==> config.mk <==
export PLATFORM = ihp-sg13g2
export DESIGN_NAME = meas_osc_array
export DESIGN_NICKNAME = d
export VERILOG_FILES = /design/src/rtl/meas_osc_array.sv
export SDC_FILE = /design/constraint.sdc
export NUM_CORES = 1
export LEC_CHECK = 0
export BUFFER_PORTS_ARGS = -buffer_cell sg13g2_buf_2
export CAP_MARGIN = 20
export CORE_UTILIZATION = 50
export DETAILED_ROUTE_END_ITERATION = 10
export PLACE_DENSITY = 0.7
export SLEW_MARGIN = 20
export SYNTH_ARGS = -nofsm -noshare
export SYNTH_HDL_FRONTEND = slang
export SYNTH_SLANG_ARGS = --single-unit
export TNS_END_PERCENT = 20
==> constraint.sdc <==
create_clock -name I_clk -period 3.3 [get_ports I_clk]
set_input_delay 0.495 -clock I_clk [delete_from_list [all_inputs] [get_ports I_clk]]
set_output_delay 0.495 -clock I_clk [all_outputs]
set_load 0.005 [all_outputs]
==> src/rtl/meas_osc_array.sv <==
// Multi-channel ring-oscillator frequency meter: counts synchronized rising edges per channel over a window.
// Optional pairwise response comparators are built when MEAS_OSC_CMP_EN is defined.
module meas_osc_array #(
   parameter int C_NCH    = 8,
   parameter int C_DWIDTH = 24,
   parameter int C_WWIDTH = 20
) (
   input  logic                        I_clk,
   input  logic                        I_rst,
   input  logic [C_NCH-1:0]            I_osc,
   input  logic                        I_start,
   input  logic [C_WWIDTH-1:0]         I_win_len,
   input  logic                        I_ack,
   output logic                        O_busy,
   output logic                        O_valid,
   output logic [C_NCH*C_DWIDTH-1:0]   O_data,
   output logic [C_NCH-1:0]            O_ovf,
   output logic [C_NCH-2:0]            O_resp
);

   typedef enum logic [1:0] {S_IDLE, S_COUNT, S_DONE} state_t;

   state_t                    state;
   logic [C_NCH-1:0]          sync1, sync2, hist, edge_det;
   logic [C_DWIDTH-1:0]       cnt     [C_NCH];
   logic [C_DWIDTH-1:0]       cnt_nxt [C_NCH];
   logic [C_NCH-1:0]          ovf_w, ovf_nxt;
   logic [C_NCH*C_DWIDTH-1:0] data_nxt;
   logic [C_WWIDTH-1:0]       win_cnt;
   logic                      finish;

   always_ff @(posedge I_clk) begin
      if (I_rst) begin
         sync1 <= '0;
         sync2 <= '0;
         hist  <= '0;
      end else begin
         sync1 <= I_osc;
         sync2 <= sync1;
         hist  <= sync2;
      end
   end

   assign edge_det = sync2 & ~hist;

   // Last window cycle; a zero-length window also lands here after one pass with counting suppressed.
   assign finish = (state == S_COUNT) && (win_cnt[C_WWIDTH-1:1] == '0);

   always_comb begin
      data_nxt = '0;
      ovf_nxt  = ovf_w;
      for (int unsigned i = 0; i < C_NCH; i++) begin
         cnt_nxt[i] = cnt[i];
         if (edge_det[i] && (win_cnt != '0)) begin
            if (cnt[i] == '1)
               ovf_nxt[i] = 1'b1;
            else
               cnt_nxt[i] = cnt[i] + C_DWIDTH'(1);
         end
         data_nxt[i*C_DWIDTH +: C_DWIDTH] = cnt_nxt[i];
      end
   end

   always_ff @(posedge I_clk) begin
      if (I_rst) begin
         state   <= S_IDLE;
         O_busy  <= 1'b0;
         O_valid <= 1'b0;
         O_data  <= '0;
         O_ovf   <= '0;
         win_cnt <= '0;
         ovf_w   <= '0;
         for (int unsigned i = 0; i < C_NCH; i++) cnt[i] <= '0;
      end else begin
         case (state)
            S_IDLE: begin
               if (I_start) begin
                  for (int unsigned i = 0; i < C_NCH; i++) cnt[i] <= '0;
                  ovf_w   <= '0;
                  win_cnt <= I_win_len;
                  state   <= S_COUNT;
               end
            end
            S_COUNT: begin
               for (int unsigned i = 0; i < C_NCH; i++) cnt[i] <= cnt_nxt[i];
               ovf_w  <= ovf_nxt;
               O_busy <= !finish;
               if (finish) begin
                  win_cnt <= '0;
                  O_data  <= data_nxt;
                  O_ovf   <= ovf_nxt;
                  O_valid <= 1'b1;
                  state   <= S_DONE;
               end else begin
                  win_cnt <= win_cnt - C_WWIDTH'(1);
               end
            end
            S_DONE: begin
               if (I_ack) begin
                  O_valid <= 1'b0;
                  state   <= S_IDLE;
               end
            end
            default: state <= S_IDLE;
         endcase
      end
   end

`ifdef MEAS_OSC_CMP_EN
   logic [C_NCH-2:0] resp_nxt;

   always_comb begin
      resp_nxt = '0;
      for (int unsigned i = 0; i < C_NCH - 1; i++)
         resp_nxt[i] = (cnt_nxt[i] > cnt_nxt[i+1]) && !ovf_nxt[i] && !ovf_nxt[i+1];
   end

   always_ff @(posedge I_clk) begin
      if (I_rst)
         O_resp <= '0;
      else if (finish)
         O_resp <= resp_nxt;
   end
`else
   assign O_resp = '0;
`endif

endmodule
==> results_dict.tcl <==
set metrics [dict create \
    status "finished, final reports clean" \
    hpwl_um 83500 \
    nNetsFinal 3829 \
    wl_metal3_um 50000 \
    first_global_vias 24100 \
    drc 0 \
    synth.distinct_cells 37 \
    reg2reg_depth 9 \
    finalWirelength_um 107000 \
    hold_ws_ps 254 \
    finClkSkew_ps 7.40 \
    mostFrequentLayoutCells "dfrbpq_1 (448), tiehi (448), o21ai_1 (411), a21oi_1 (334), buf_1 (286)" \
    cts_buffers 65 \
    final-setup-viol-count 0 \
    post-route-period-util 0.722 \
    track_usage 0.112 \
    grt_pass1_wl_um 165000 \
    clockBufferDepth 3 \
    multi_input_area_um2 21400 \
    p_per_area_nw_per_um2 233 \
    synth-seq-cells 448 \
    p_sw_frac 0.168 \
    hold_viol 0 \
    p_leak_nw 2880 \
    start_util 0.507 \
    fp.dieH_um 349 \
    drt-wirelength-per-cell_um 28.3 \
    cts.repair.resized 0 \
    nWellTaps 0 \
    pin_count 241 \
    maxCapViolCount 0 \
    synthToLayoutAreaGrowth_pct 10.9 \
    synth_cells 3235 \
    clkLatencyLatePin_ps 290 \
    final_area_um2 54600 \
    numPortBuffers 233 \
    seq_power_share 0.594 \
    yosysSeqAreaShare 0.446 \
    stdcell_count 3795 \
    vias 24100 \
    clock-sinks 448 \
    ctsHoldBuffers 0 \
    combPwrFrac 0.055 \
    drv_slew 0 \
    path_clk_slew_ps 20 \
    crit_type "reg2reg" \
    syn_avg_cell_area_um2 15.2 \
    grt_setup_unrepaired "no" \
    min_path_type "reg2reg" \
    period_minus_slack_ps 2380 \
    setup-tns-final_ps 0 \
    postRouteAntennaNets 0 \
    crit_fanout 7 \
    clock_power_share 0.351 \
    yosys_warnings 1 \
    intPower_mw 10.6 \
    whs_path_depth 1 \
    topRoutingLayerUsed "Metal5" \
    cts_root_buffer "buf_16" \
    h-tree-depth 3 \
    tightest_slew_ps 845 \
    drive_above_1_share 0.0941 \
    rows 82 \
    crit_path_start_kind "register" \
    fin_util 0.562 \
    worstSetupEndpointType "register" \
    seq_area_um2 21900 \
    routabilityCongestion 0.514 \
    dieArea_um2 122000 \
    ir_drop_uv 7280 \
    critPathRequiredTime_ps 3470 \
    dpl_cell_area_um2 51700 \
    wl_metal2_um 53200 \
    grt-ovfl-total 0 \
    drtIter0Drc 1451 \
    antenna_found_initial 0 \
    cp_data_arrival_time_ps 2550 \
    core_region_area_um2 97200 \
    cts_setup_buffers 0 \
    fill_cells 5474 \
    dieWidth_um 349 \
    maxSlewHeadroom 0.663 \
    dp_cells 3730 \
    clock.fmax_ghz 0.419 \
    viasPerCell 6.34 \
    cts_tree "done" \
    firstDrtPassIters 5 \
    insertedDiodeCount 0 \
    syn_area_um2 49300 \
    dr_wl_metal4_um 4080 \
    power.switching_mw 2.13 \
    drv_fanout 0 \
    grt_max_degree 9 \
]
power groups by stage:
| stage | clock [mW] | sequential (mW) | combinational (mW) |
|---|---|---|---|
| floorplan | 0 | 7.59 | 0.514 |
| global placement | 0 | 7.61 | 0.684 |
| detailed placement | 0 | 7.61 | 0.686 |
| global route | 4.69 | 7.55 | 0.783 |
| finish | 4.45 | 7.55 | 0.697 |
| CTS | 4.50 | 7.55 | 0.690 |
layout make-up:
| class | count | share of cell area |
|---|---|---|
| tie cells | 455 | 0.0605 |
| inverters | 128 | 0.0128 |
| flip-flops and latches | 448 | 0.402 |
| clock buffers | 65 | 0.0540 |
| multi-input cells | 2163 | 0.391 |
| repair buffers | 536 | 0.0796 |
registers in the layout, summed over array words and instances, names as in the netlist:
| register | flops |
|---|---|
| O_busy | 1 |
| O_data | 192 |
| O_ovf | 8 |
| O_valid | 1 |
| cnt | 192 |
| hist | 8 |
| ovf_w | 8 |
| state | 2 |
| sync1 | 8 |
| sync2 | 8 |
| win_cnt | 20 |
cell usage after synthesis:
master	count	area, um^2
a21o_1	26	330
a221oi_1	18	261
buf_2	135	1220
nor3_1	179	1620
nand3b_1	27	343
nand2_2	4	43.5
and3_1	45	572
o21ai_1	411	3730
buf_16	4	181
a21oi_2	1	14.5
nor4_2	15	327
and2_1	50	454
nor4_1	86	936
nor2_1	152	1100
tielo	1	7.26
buf_8	43	1010
or4_1	21	305
buf_4	76	1100
nand4_1	112	1220
a22oi_1	41	445
or2_1	22	200
xnor2_1	77	1120
inv_1	128	697
tiehi	1	7.26
mux2_1	10	181
nand3_1	156	1420
and4_1	55	798
nor3_2	10	163
xor2_1	24	348
nor2b_1	56	508
nand2b_1	23	209
nor2_2	12	131
dfrbpq_1	448	21900
buf_1	236	1710
or3_1	24	305
nand2_1	172	1250
a21oi_1	334	3030
worst max-delay path, stage by stage, from the launching register on:
cell and delay [ps]:
dfrbpq_1 210, or3_1 230, nor4_2 230, and3_1 360
buf_1 250, nor3_2 160, nor2_1 320, buf_1 230
buf_1 170, a21oi_1 80
stage by stage:
| step | power, mW | worst slack (ps) |
|---|---|---|
| 6_report | 12.7 | 916 |
| 5_1_grt | 13.0 | 736 |
| 4_1_cts | 12.7 | 918 |
| 3_5_place_dp | 8.30 | 921 |
| 3_3_place_gp | 8.29 | 920 |
| 2_1_floorplan | 8.10 | 1770 |
metal layers:
layer   global-route usage  vias up
Metal1                   -    12200
Metal5                   0        -
Metal2               0.266    11100
Metal3               0.189      704
Metal4             0.00118        8
final timing paths:
path / start / slack [ps] / to
max: win_cnt[11] / 920 / O_data[41]
min: sync1[4] / 250 / sync2[4]
max reg2reg: win_cnt[11] / 920 / O_data[41]
min reg2reg: sync1[4] / 250 / sync2[4]
logic make-up after synthesis:
group | share of synthesized area
simple gates | 0.242
compound gates | 0.159
buf+inv | 0.120
flops | 0.446
xor+xnor | 0.0298
mux | 0.00368
other cells | 0.000295
Note: power is estimated with default switching activity, not from simulation.
